[config.mk]
export PLATFORM = asap7
export DESIGN_NAME = video_timing_gen
export DESIGN_NICKNAME = d
export VERILOG_FILES = /design/src/rtl/video_timing_gen.sv
export SDC_FILE = /design/constraint.sdc
export NUM_CORES = 1
export LEC_CHECK = 0
export ABC_AREA = 1
export BUFFER_PORTS_ARGS = -buffer_cell BUFx2_ASAP7_75t_R
export CAP_MARGIN = 20
export CORE_ASPECT_RATIO = 1.1
export CORE_MARGIN = 1
export CORE_UTILIZATION = 41
export CORNER = BC
export DETAILED_ROUTE_END_ITERATION = 8
export GPL_TIMING_DRIVEN = 0
export PLACE_DENSITY = 0.74
export SLEW_MARGIN = 20
export SYNTH_ARGS = -nofsm -noshare
export SYNTH_HDL_FRONTEND = slang
export SYNTH_SLANG_ARGS = --single-unit
[constraint.sdc]
# times in ps, capacitances in fF
create_clock -name clk -period 290 [get_ports clk]
set_clock_uncertainty 15 [all_clocks]
set_input_delay 87 -clock clk [delete_from_list [all_inputs] [get_ports clk]]
set_output_delay 87 -clock clk [all_outputs]
set_load 5 [all_outputs]
[src/rtl/video_timing_gen.sv]
// Raster timing generator: pixel/line counters, display enable, frame/vblank/prefetch
// strobes, line-compare and vblank interrupts, and a completed-frame counter.
module video_timing_gen #(
    parameter int H_ACTIVE    = 320,
    parameter int V_ACTIVE    = 240,
    parameter int H_BLANK     = 80,
    parameter int V_BLANK     = 80,
    parameter int PREFETCH    = 8,
    parameter int FRAME_CNT_W = 16,
    localparam int H_TOTAL    = H_ACTIVE + H_BLANK,
    localparam int V_TOTAL    = V_ACTIVE + V_BLANK,
    localparam int HC_W       = $clog2(H_TOTAL),
    localparam int VC_W       = $clog2(V_TOTAL)
) (
    input  logic                   clk,
    input  logic                   rst_n,
    input  logic                   en,
    input  logic [VC_W-1:0]        lyc,
    input  logic                   irq_ack,
    output logic [HC_W-1:0]        x,
    output logic [VC_W-1:0]        y,
    output logic                   de,
    output logic                   frame_start,
    output logic                   vblank_start,
    output logic                   line_fetch,
    output logic [VC_W-1:0]        fetch_y,
    output logic [FRAME_CNT_W-1:0] frame_cnt,
    output logic                   vblank_irq,
    output logic                   line_irq
);

    generate
        if (PREFETCH < 1 || PREFETCH > H_BLANK) begin : g_bad_prefetch
            $error("video_timing_gen: PREFETCH must lie in 1..H_BLANK");
        end
    endgenerate

    localparam logic [HC_W-1:0] X_LAST  = HC_W'(H_TOTAL - 1);
    localparam logic [HC_W-1:0] X_FETCH = HC_W'(H_TOTAL - PREFETCH);
    localparam logic [VC_W-1:0] Y_LAST  = VC_W'(V_TOTAL - 1);

    logic [HC_W-1:0]        x_reg, x_next;
    logic [VC_W-1:0]        y_reg, y_next;
    logic [FRAME_CNT_W-1:0] frame_cnt_reg, frame_cnt_next;
    logic                   vblank_irq_reg, vblank_irq_next;
    logic                   line_irq_reg, line_irq_next;
    logic [VC_W-1:0]        next_y;
    logic                   run;
    logic                   line_match;

    // Decoded outputs are also held low while reset is asserted, even with en=1.
    assign run = en & rst_n;

    always_comb begin
        x_next         = x_reg;
        y_next         = y_reg;
        frame_cnt_next = frame_cnt_reg;
        if (en) begin
            if (x_reg == X_LAST) begin
                x_next = '0;
                if (y_reg == Y_LAST) begin
                    y_next         = '0;
                    frame_cnt_next = frame_cnt_reg + 1'b1;
                end else begin
                    y_next = y_reg + 1'b1;
                end
            end else begin
                x_next = x_reg + 1'b1;
            end
        end
    end

    // Line that follows the current one; the last vblank line is followed by line 0.
    assign next_y = (y_reg == Y_LAST) ? '0 : y_reg + 1'b1;

    always_comb begin
        de           = run && (int'(x_reg) < H_ACTIVE) && (int'(y_reg) < V_ACTIVE);
        frame_start  = run && (x_reg == '0) && (y_reg == '0);
        vblank_start = run && (x_reg == '0) && (int'(y_reg) == V_ACTIVE);
        line_fetch   = run && (x_reg == X_FETCH) && (int'(next_y) < V_ACTIVE);
        fetch_y      = line_fetch ? next_y : '0;
        line_match   = run && (x_reg == '0) && (y_reg == lyc);
    end

    // A set condition overrides a simultaneous acknowledge.
    always_comb begin
        vblank_irq_next = vblank_start | (vblank_irq_reg & ~irq_ack);
        line_irq_next   = line_match | (line_irq_reg & ~irq_ack);
    end

    always_ff @(posedge clk or negedge rst_n) begin
        if (!rst_n) begin
            x_reg          <= '0;
            y_reg          <= '0;
            frame_cnt_reg  <= '0;
            vblank_irq_reg <= 1'b0;
            line_irq_reg   <= 1'b0;
        end else begin
            x_reg          <= x_next;
            y_reg          <= y_next;
            frame_cnt_reg  <= frame_cnt_next;
            vblank_irq_reg <= vblank_irq_next;
            line_irq_reg   <= line_irq_next;
        end
    end

    assign x          = x_reg;
    assign y          = y_reg;
    assign frame_cnt  = frame_cnt_reg;
    assign vblank_irq = vblank_irq_reg;
    assign line_irq   = line_irq_reg;

endmodule
==> results of run 1 <==
## metrics by stage
step	total power, uW	TNS [ps]	instances	worst slack (ps)	util, %
6_report	650	-383	507	-42.9	56.4
3_3_place_gp	499	-944	468	-85.6	51.4
3_5_place_dp	501	-942	468	-85.0	51.4
5_1_grt	675	-491	507	-53.2	56.4
4_1_cts	635	-390	493	-43.2	55.0
2_1_floorplan	443	-25.5	333	-4.09	-
## routing by layer
layer,vias up,track usage (%),wire length (um)
M7,-,0,0
M3,134,15.5,419
M5,0,1.99,27
M4,32,2.86,74
M2,1605,14.5,290
M6,0,0,0
M1,1140,-,-
## power groups by stage
stage | Sequential, uW | Clock, uW | Combinational, uW
after CTS | 202 | 112 | 322
after floorplan | 210 | 0 | 234
after detailed placement | 214 | 0 | 288
after global routing | 201 | 117 | 357
after global placement | 213 | 0 | 286
final | 199 | 109 | 342
## path summary, 6_finish.rpt
| path | startpoint | to | slack, ps | depth (start not counted) |
|---|---|---|---|---|
| setup / recovery | y[1] | fetch_y[6] | -43 | 9 |
| max in group asynchronous | rst_n | frame_cnt[13] | 204 | 2 |
| hold / removal | rst_n | x[1] | 22 | 1 |
| setup reg to reg | y[1] | frame_cnt[13] | 68 | 9 |
| hold reg to reg | x[7] | x[7] | 31 | 1 |
| min in group clk | x[7] | x[7] | 31 | 1 |
## cell families after synthesis
family | share of synthesized area (%)
xor+xnor | 9.99
compound gates | 12.6
simple gates | 32.5
buf+inv | 10.9
other cells | 0.217
flops | 33.9
## cells in the mapped netlist
master / instances
NAND2x2: 1
INVx2: 3
OAI21x1: 24
AND4x1: 3
TIEHIx1: 1
BUFx6f: 6
NAND2x1: 50
OA211x2: 1
NOR2x2: 1
OAI22x1: 3
AO22x1: 1
TIELOx1: 1
XNOR2x2: 2
AOI21x1: 4
AOI221x1: 2
OR2x2: 4
AND5x1: 1
OR3x1: 2
OR4x1: 3
INVx3: 5
NOR3x1: 13
XOR2x2: 22
BUFx12f: 2
AND2x2: 5
BUFx2: 4
AND3x1: 8
INVx1: 43
NAND3x2: 1
NOR2x1: 26
DFFASRHQNx1: 36
AND3x4: 2
XOR2x1: 1
OA21x2: 2
AO21x1: 6
NAND3x1: 6
BUFx3: 3
## repair_timing
action                     4_1_cts  5_1_grt
cloned                           3        0
gates resized for setup         43        3
setup endpoints to repair       12       12
setup buffers                   14       14
pin swaps                       15        8
## cells in the final DEF (no fill, tap or decap), drive strengths merged, types with 4 or more instances in the layout
master	Yosys	final
AND2	5	5
AND3	10	10
AO21	6	6
AOI21	4	4
BUF	15	113
DFFASRHQN	36	36
INV	51	51
NAND2	51	51
NAND3	7	7
NOR2	27	27
NOR3	13	13
OAI21	24	24
OR2	4	4
TIEHI	1	36
XOR2	23	23
## final cells by class
type                       count  area, sq um  area share [%]
timing repair buffer          90         8.06            14.8
multi-input combinational    194         23.6            43.4
inverter                      51         2.42            4.45
clock buffer                   8        0.685            1.26
tap                           76         2.22            4.07
tie                           37         1.62            2.97
buffer                        15         2.16            3.97
sequential                    36         13.6            25.1
==> impl_metrics.yaml, run 1 <==
finish:
  n_antenna_cell: 0
  drive_above_1_share_pct: 40.6
  fillers: 500
  largest_register_ff_count: 16
  area_delta_synth_final_pct: 35.0
  layout_cell_area_excl_fill_sq_um: 54.4
  final_nets: 443
sta:
  timing.final.crit_share_pct: 115
  min_period_ps: 333
  slew_headroom_pct: 86.2
  timing.final.ws_setup_ps: -42.9
  timing.final.setup_violations: 11
  tightestPinTransition_ps: 44.2
  final_max_slew_viol_count: 0
  finalHoldViolations: 0
  holdWs_ps: 22.0
  grt_setup_unrepaired: "yes"
  fmax_mhz: 3000
floorplan:
  die_w_um: 11.5
  io-pin-count: 62
  num_rows: 38
  die_h_um: 12.4
  initial_utilization_pct: 41.8
  core_region_area_sq_um: 96.4
  die_area_sq_um: 142
drt:
  drtPass1Iterations: 3
  remaining_drc_errors: 0
  routed_wl_um: 812
  drt_iter0_drc: 52
  vias: 2911
  wire_per_inst_um: 1.60
  ant_nets: 0
  avg_vias_per_cell: 5.74
clock_tree:
  clk_root_buffer_cell: "BUFx2"
  clkSinkCount: 36
  clkLatencyLatePin_ps: 39
  cts-htree-levels: 2
  clk_pin_slew_ps: 25
  clock_tree_from_tritoncts: "built"
  cts_hold_repair.buffers: 0
  cts-root-to-sink-buffers: 2
  cts_buffers: 5
setup_path:
  timing.critical_path.to_type: "output port"
  critPathMaxFanout: 6
  cp_data_arrival_time_ps: 231
  path_cells: "NOR2x2, AND3x1, BUFx6f, NAND2x1, INVx1, NAND2x1, NAND2x1, NOR3x2, BUFx6f"
  worst-endpoint-required_ps: 188
  cp_top_family: "simple AND/OR/NAND/NOR gates"
  critPathSlowestCell: "DFFASRHQNx1"
  crit_buf_inv: 3
  critical-path-top-cell-by-count: "NAND2x1"
  cp-start-kind: "flop"
  worst-setup-path-type: "reg -> out"
  timing.critical_path.slowest_cell_delay_ps: 54
min_path:
  timing.hold.worst.class: "in -> async"
global_route:
  grt_first_pass_wirelength_um: 1310
  grt.overflow.total: 0
  grt_pass1_vias: 2848
  total_routing_resource_utilization_after_global_routing_pct: 7.16
  grt_start_max_net_pins: 20
yosys:
  synth_seq_cells: 36
  synth.lib_cells_used.distinct: 36
  yosys_warnings: 1
  netlist_area_sq_um: 40.3
  yosys-top-cells-area: "DFFASRHQNx1 34%, NAND2x1 11%, XOR2x2 8.8%"
  yosysSeqAreaShare_pct: 33.9
  synthesis.area_per_instance_sq_um: 0.135
  synth.largest_area_cell: "DFFASRHQNx1"
  synthesized_instance_count: 298
  yosysTopAreaCellShare_pct: 33.9
power_and_ir_drop:
  power_frac_seq_pct: 30.7
  share_clk_of_total_power_pct: 16.7
  p_sw_share_pct: 42.8
  cellLeakagePower_uw: 0.0343
  switching_power_uw: 278
  pwr-share-comb_pct: 52.6
  power_density_nw_per_um2: 12000
  p_int_uw: 372
  max-vdd-ir-drop_mv: 3.15
flow_run:
  maxCapViolCount: 0
run_status:
  run_status: "complete, but fails checks"
  failed_checks: "setup timing"
place:
  port_buffers: 59
  gp_congestion: 0.543
  postPlaceCellArea_sq_um: 49.6
  place_hpwl_um: 595
Note: power is estimated with default switching activity, not from simulation.
==> run 2, diff against run 1 <==
--- a/config.mk
+++ b/config.mk
@@ -14,6 +14,7 @@
 export CORNER = BC
 export DETAILED_ROUTE_END_ITERATION = 8
 export GPL_TIMING_DRIVEN = 0
+export MAX_ROUTING_LAYER = M5
 export PLACE_DENSITY = 0.74
 export SLEW_MARGIN = 20
 export SYNTH_ARGS = -nofsm -noshare
==> impl_metrics.yaml, run 2 (synthesized netlist as in run 1, its figures left out) <==
run_status:
  run_status: "complete, but fails checks"
  failed_checks: "setup timing"
clock_tree:
  cts-root-to-sink-buffers: 2
  clk_pin_slew_ps: 26
  cts_buffers: 5
  cts-htree-levels: 2
  clk_root_buffer_cell: "BUFx2"
  clock_tree_from_tritoncts: "built"
  clkSinkCount: 36
  clkLatencyLatePin_ps: 39
setup_path:
  critPathMaxFanout: 6
  timing.critical_path.to_type: "output port"
  worst-endpoint-required_ps: 188
  worst_r2r_path_depth: 9
  worst_r2r_dst: "frame_cnt[13]"
  regToRegStartpoint: "y[1]"
  crit_path_launch: "y[1]"
  cp_data_arrival_time_ps: 232
  worst-setup-path-type: "reg -> out"
  cp-start-kind: "flop"
  critPathCapture: "fetch_y[6]"
  rrSetupSlack_ps: 67
sta:
  timing.final.crit_share_pct: 115
  timing.final.setup_violations: 11
  timing.final.ws_setup_ps: -43.8
  fmax_mhz: 3000
  grt_setup_unrepaired: "yes"
  min_period_ps: 334
  tightestPinTransition_ps: 44.2
  finalHoldViolations: 0
  final_max_slew_viol_count: 0
  slew_headroom_pct: 86.2
  holdWs_ps: 22.0
place:
  gp_congestion: 0.558
  port_buffers: 59
  place_hpwl_um: 595
finish:
  multi_input_area_sq_um: 23.6
  layout.cells.most_common: "BUFx2"
  final_nets: 443
  largest_register_ff_count: 16
  area_delta_synth_final_pct: 35.0
  n_antenna_cell: 0
  most-common-layout-cells: "55 x BUFx2, 50 x NAND2x1, 43 x INVx1"
  drive_above_1_share_pct: 40.6
  area.sequential_sq_um: 13.6
  fillers: 500
  finish.utilization_pct: 56.4
global_route:
  use_m4_pct: 2.38
  grt.overflow.total: 0
  grt_pass1_vias: 2863
  total_routing_resource_utilization_after_global_routing_pct: 9.35
  grt_start_max_net_pins: 20
  grt_first_pass_wirelength_um: 1300
  grt_busiest_layer: "M3"
  grt.m3_usage_pct: 15.5
  grt_use_m2_pct: 14.9
floorplan:
  num_rows: 38
  initial_utilization_pct: 41.8
  die_w_um: 11.5
  io-pin-count: 62
  core_region_area_sq_um: 96.4
  die_h_um: 12.4
  die_area_sq_um: 142
drt:
  avg_vias_per_cell: 5.73
  vias: 2905
  ant_nets: 0
  remaining_drc_errors: 0
  wire_per_inst_um: 1.60
  routed_wl_um: 811
  drtPass1Iterations: 3
  drt_iter0_drc: 52
min_path:
  timing.hold.worst.class: "in -> async"
power_and_ir_drop:
  power_density_nw_per_um2: 11900
  max-vdd-ir-drop_mv: 3.14
  totalPowerFinal_uw: 650
  cellLeakagePower_uw: 0.0343
flow_run:
  maxCapViolCount: 0
-- run 2: critical path, cell delays in order, from the launching register on --
cell,delay (ps)
DFFASRHQNx1,54
NOR2x2,11
AND3x1,21
BUFx6f,16
NAND2x1,13
INVx1,14
NAND2x1,9
NAND2x1,19
NOR3x2,16
BUFx6f,17
-- run 2: where the power goes --
part	internal (uW)	total [uW]	switching, uW
clock network	47.4	109	61.6
registers	173	199	26.3
logic	152	342	190
-- run 2: area by class of cell --
class	count	share of cell area, %
well taps	76	4.07
inverters	51	4.45
clock buffers	8	1.26
flip-flops and latches	36	25.1
repair buffers	90	14.8
multi-input cells	194	43.4
tie cells	37	2.97
plain buffers	15	3.97
-- run 2: how the worst min path moves through the flow --
stage,end,slack (ps),depth (start not counted)
floorplan,x[7],29,1
global placement,x[7],31,1
detailed placement,x[7],31,1
CTS,x[1],22,1
global route,x[1],18,1
finish,x[1],22,1
-- run 2: repair_timing --
action	in CTS	in global routing
pin swaps	15	8
setup endpoints to repair	12	12
gates cloned	3	0
hold buffers	0	0
resized for setup	43	3
setup buffers	14	14
-- run 2: metrics by stage --
step	std cells	setup slack, ps	instance area [sq um]	setup TNS (ps)
final	507	-43.8	54.4	-388
after global routing	507	-53.2	54.4	-491
after CTS	493	-43.3	53.1	-391
after detailed placement	468	-85.1	49.6	-943
after global placement	468	-85.7	49.6	-945
after floorplan	333	-4.09	43.1	-25.5
-- run 2: routing by layer --
layer	up-vias	wire length, um
M5	0	29
M6	0	0
M1	1140	-
M7	-	0
M2	1589	296
M3	142	419
M4	34	65
==> run 3, diff against run 2 <==
--- a/config.mk
+++ b/config.mk
@@ -10,12 +10,13 @@
 export CAP_MARGIN = 20
 export CORE_ASPECT_RATIO = 1.1
 export CORE_MARGIN = 1
-export CORE_UTILIZATION = 41
+export CORE_UTILIZATION = 56
 export CORNER = BC
 export DETAILED_ROUTE_END_ITERATION = 8
 export GPL_TIMING_DRIVEN = 0
 export MAX_ROUTING_LAYER = M5
-export PLACE_DENSITY = 0.74
+export PLACE_DENSITY = 0.92
+export SETUP_SLACK_MARGIN = 5.0
 export SLEW_MARGIN = 20
 export SYNTH_ARGS = -nofsm -noshare
 export SYNTH_HDL_FRONTEND = slang
==> impl_metrics.yaml, run 3 (synthesized netlist as in run 1, its figures left out) <==
power_and_ir_drop:
  power_density_nw_per_um2: 12400
  power_frac_seq_pct: 29.7
  cellLeakagePower_uw: 0.0350
  switching_power_uw: 286
  p_int_uw: 387
  share_clk_of_total_power_pct: 17.1
  max-vdd-ir-drop_mv: 2.99
  p_sw_share_pct: 42.5
  pwr-share-comb_pct: 53.2
finish:
  area_delta_synth_final_pct: 35.1
  finalNonFillerCells: 493
  finish.utilization_pct: 78.3
  most-common-layout-cells: "53 x BUFx2, 48 x NAND2x1, 42 x INVx1"
  final_nets: 442
  multi_input_area_sq_um: 23.7
  layout.cells.most_common: "BUFx2"
  drive_above_1_share_pct: 41.3
  fillers: 320
  largest_register_ff_count: 16
  n_antenna_cell: 0
  area.sequential_sq_um: 13.6
drt:
  vias: 3005
  length_of_routed_wiring_on_m2_um: 256
  ant_nets: 0
  wire_per_inst_um: 1.79
  m3_wire_length_um: 497
  drtPass1Iterations: 3
  routed_wl_um: 884
  routed-wl-m4_um: 92
  remaining_drc_errors: 0
  drt_iter0_drc: 56
  avg_vias_per_cell: 6.10
setup_path:
  cp_num_cells: 9
  path_cells: "NOR2x2, AND3x1, BUFx6f, NAND2x1, INVx2, NAND2x1, NAND2x1, NOR3x2, BUFx6f"
  timing.critical_path.slowest_cell_delay_ps: 53
  crit_buf_inv: 3
  critPathMaxFanout: 6
  rrSetupSlack_ps: 59
  worst-setup-path-type: "reg -> out"
  cp_top_family: "simple AND/OR/NAND/NOR gates"
  timing.critical_path.to_type: "output port"
  worst_r2r_dst: "frame_cnt[13]"
  cp_data_arrival_time_ps: 231
  worst-endpoint-required_ps: 188
  critPathCapture: "fetch_y[6]"
  crit_path_launch: "y[1]"
  critical-path-top-cell-by-count: "NAND2x1"
  critPathSlowestCell: "DFFASRHQNx1"
  worst_r2r_path_depth: 10
  regToRegStartpoint: "x[1]"
  cp-start-kind: "flop"
global_route:
  total_routing_resource_utilization_after_global_routing_pct: 13.1
  grt.overflow.total: 0
  grt_pass1_vias: 3027
  grt_start_max_net_pins: 20
  grt_first_pass_wirelength_um: 1410
floorplan:
  io-pin-count: 62
  die_w_um: 10.1
  initial_utilization_pct: 58.0
  num_rows: 32
  core_region_area_sq_um: 69.5
  die_area_sq_um: 110
  die_h_um: 10.9
clock_tree:
  clkSinkCount: 36
  cts_hold_repair.buffers: 0
  clock_tree_from_tritoncts: "built"
  clk_pin_slew_ps: 24
  cts_buffers: 5
  cts-root-to-sink-buffers: 2
  cts-htree-levels: 2
  clkLatencyLatePin_ps: 39
  clk_root_buffer_cell: "BUFx2"
place:
  port_buffers: 59
  gp_congestion: 0.610
  place_worst_setup_slack_ps: -81.9
  place_hpwl_um: 594
  placed_cells_incl_taps: 456
sta:
  slew_headroom_pct: 86.2
  fmax_mhz: 3000
  timing.setup.tns_ps: -378
  timing.final.setup_violations: 12
  holdWs_ps: 33.0
  final_max_slew_viol_count: 0
  timing.final.ws_setup_ps: -43.4
  finalHoldViolations: 0
  grt_setup_unrepaired: "yes"
  tightestPinTransition_ps: 44.2
  timing.final.crit_share_pct: 115
  min_period_ps: 333
min_path:
  timing.hold.worst.class: "reg -> reg"
run_status:
  run_status: "complete, but fails checks"
  failed_checks: "setup timing"
flow_run:
  maxCapViolCount: 0
-- run 3: changes by cell type in the layout (fill, tap and decap cells not counted), sizes merged --
cell,delta
BUF,-2
-- run 3: what timing repair did --
action | in CTS | in global routing
gates resized for setup | 54 | 5
setup endpoints to repair | 12 | 12
cloned | 3 | 0
setup buffers | 24 | 4
pin swaps | 10 | 8
-- run 3: worst min-delay path by stage --
stage               start    to  cells past startpoint
finish               x[7]  x[7]                      1
global route         x[7]  x[7]                      1
CTS                  x[7]  x[7]                      1
detailed placement   x[7]  x[7]                      1
global placement     x[7]  x[7]                      1
floorplan            x[7]  x[7]                      1
-- run 3: layout make-up --
cell class,instances,area share [%]
Multi-Input combinational cell,194,43.5
Sequential cell,36,25.1
Timing Repair Buffer,89,14.9
Inverter,51,4.47
Buffer,15,4.29
Tap cell,64,3.43
Tie cell,37,2.97
Clock buffer,7,1.31
-- run 3: power by group through the flow --
stage | Clock [uW] | Sequential (uW) | Combinational, uW
floorplan | 0 | 210 | 234
global placement | 0 | 213 | 286
detailed placement | 0 | 214 | 289
CTS | 115 | 199 | 343
global route | 121 | 201 | 370
finish | 115 | 200 | 358
-- run 3: per-layer routing --
| metal | vias up | share of wire (%) | track usage [%] |
|---|---|---|---|
| M1 | 1139 | - | - |
| M3 | 209 | 56 | 22.9 |
| M7 | - | 0 | - |
| M4 | 46 | 10 | 3.32 |
| M5 | 0 | 4.3 | 3.19 |
| M6 | 0 | 0 | - |
| M2 | 1611 | 29 | 19.2 |
-- run 3: worst register-to-register path, delay by kind of cell, from the launching register on --
family	cells	stage delay, ps
compound gates	1	12
buf+inv	5	78
flops	1	47
simple gates	4	66
-- run 3: stage by stage --
step                instance area [sq um]  total power [uW]
floorplan                            43.2               444
global placement                     49.4               498
CTS                                  54.0               658
global route                         54.4               692
detailed placement                   49.4               503
finish                               54.4               672
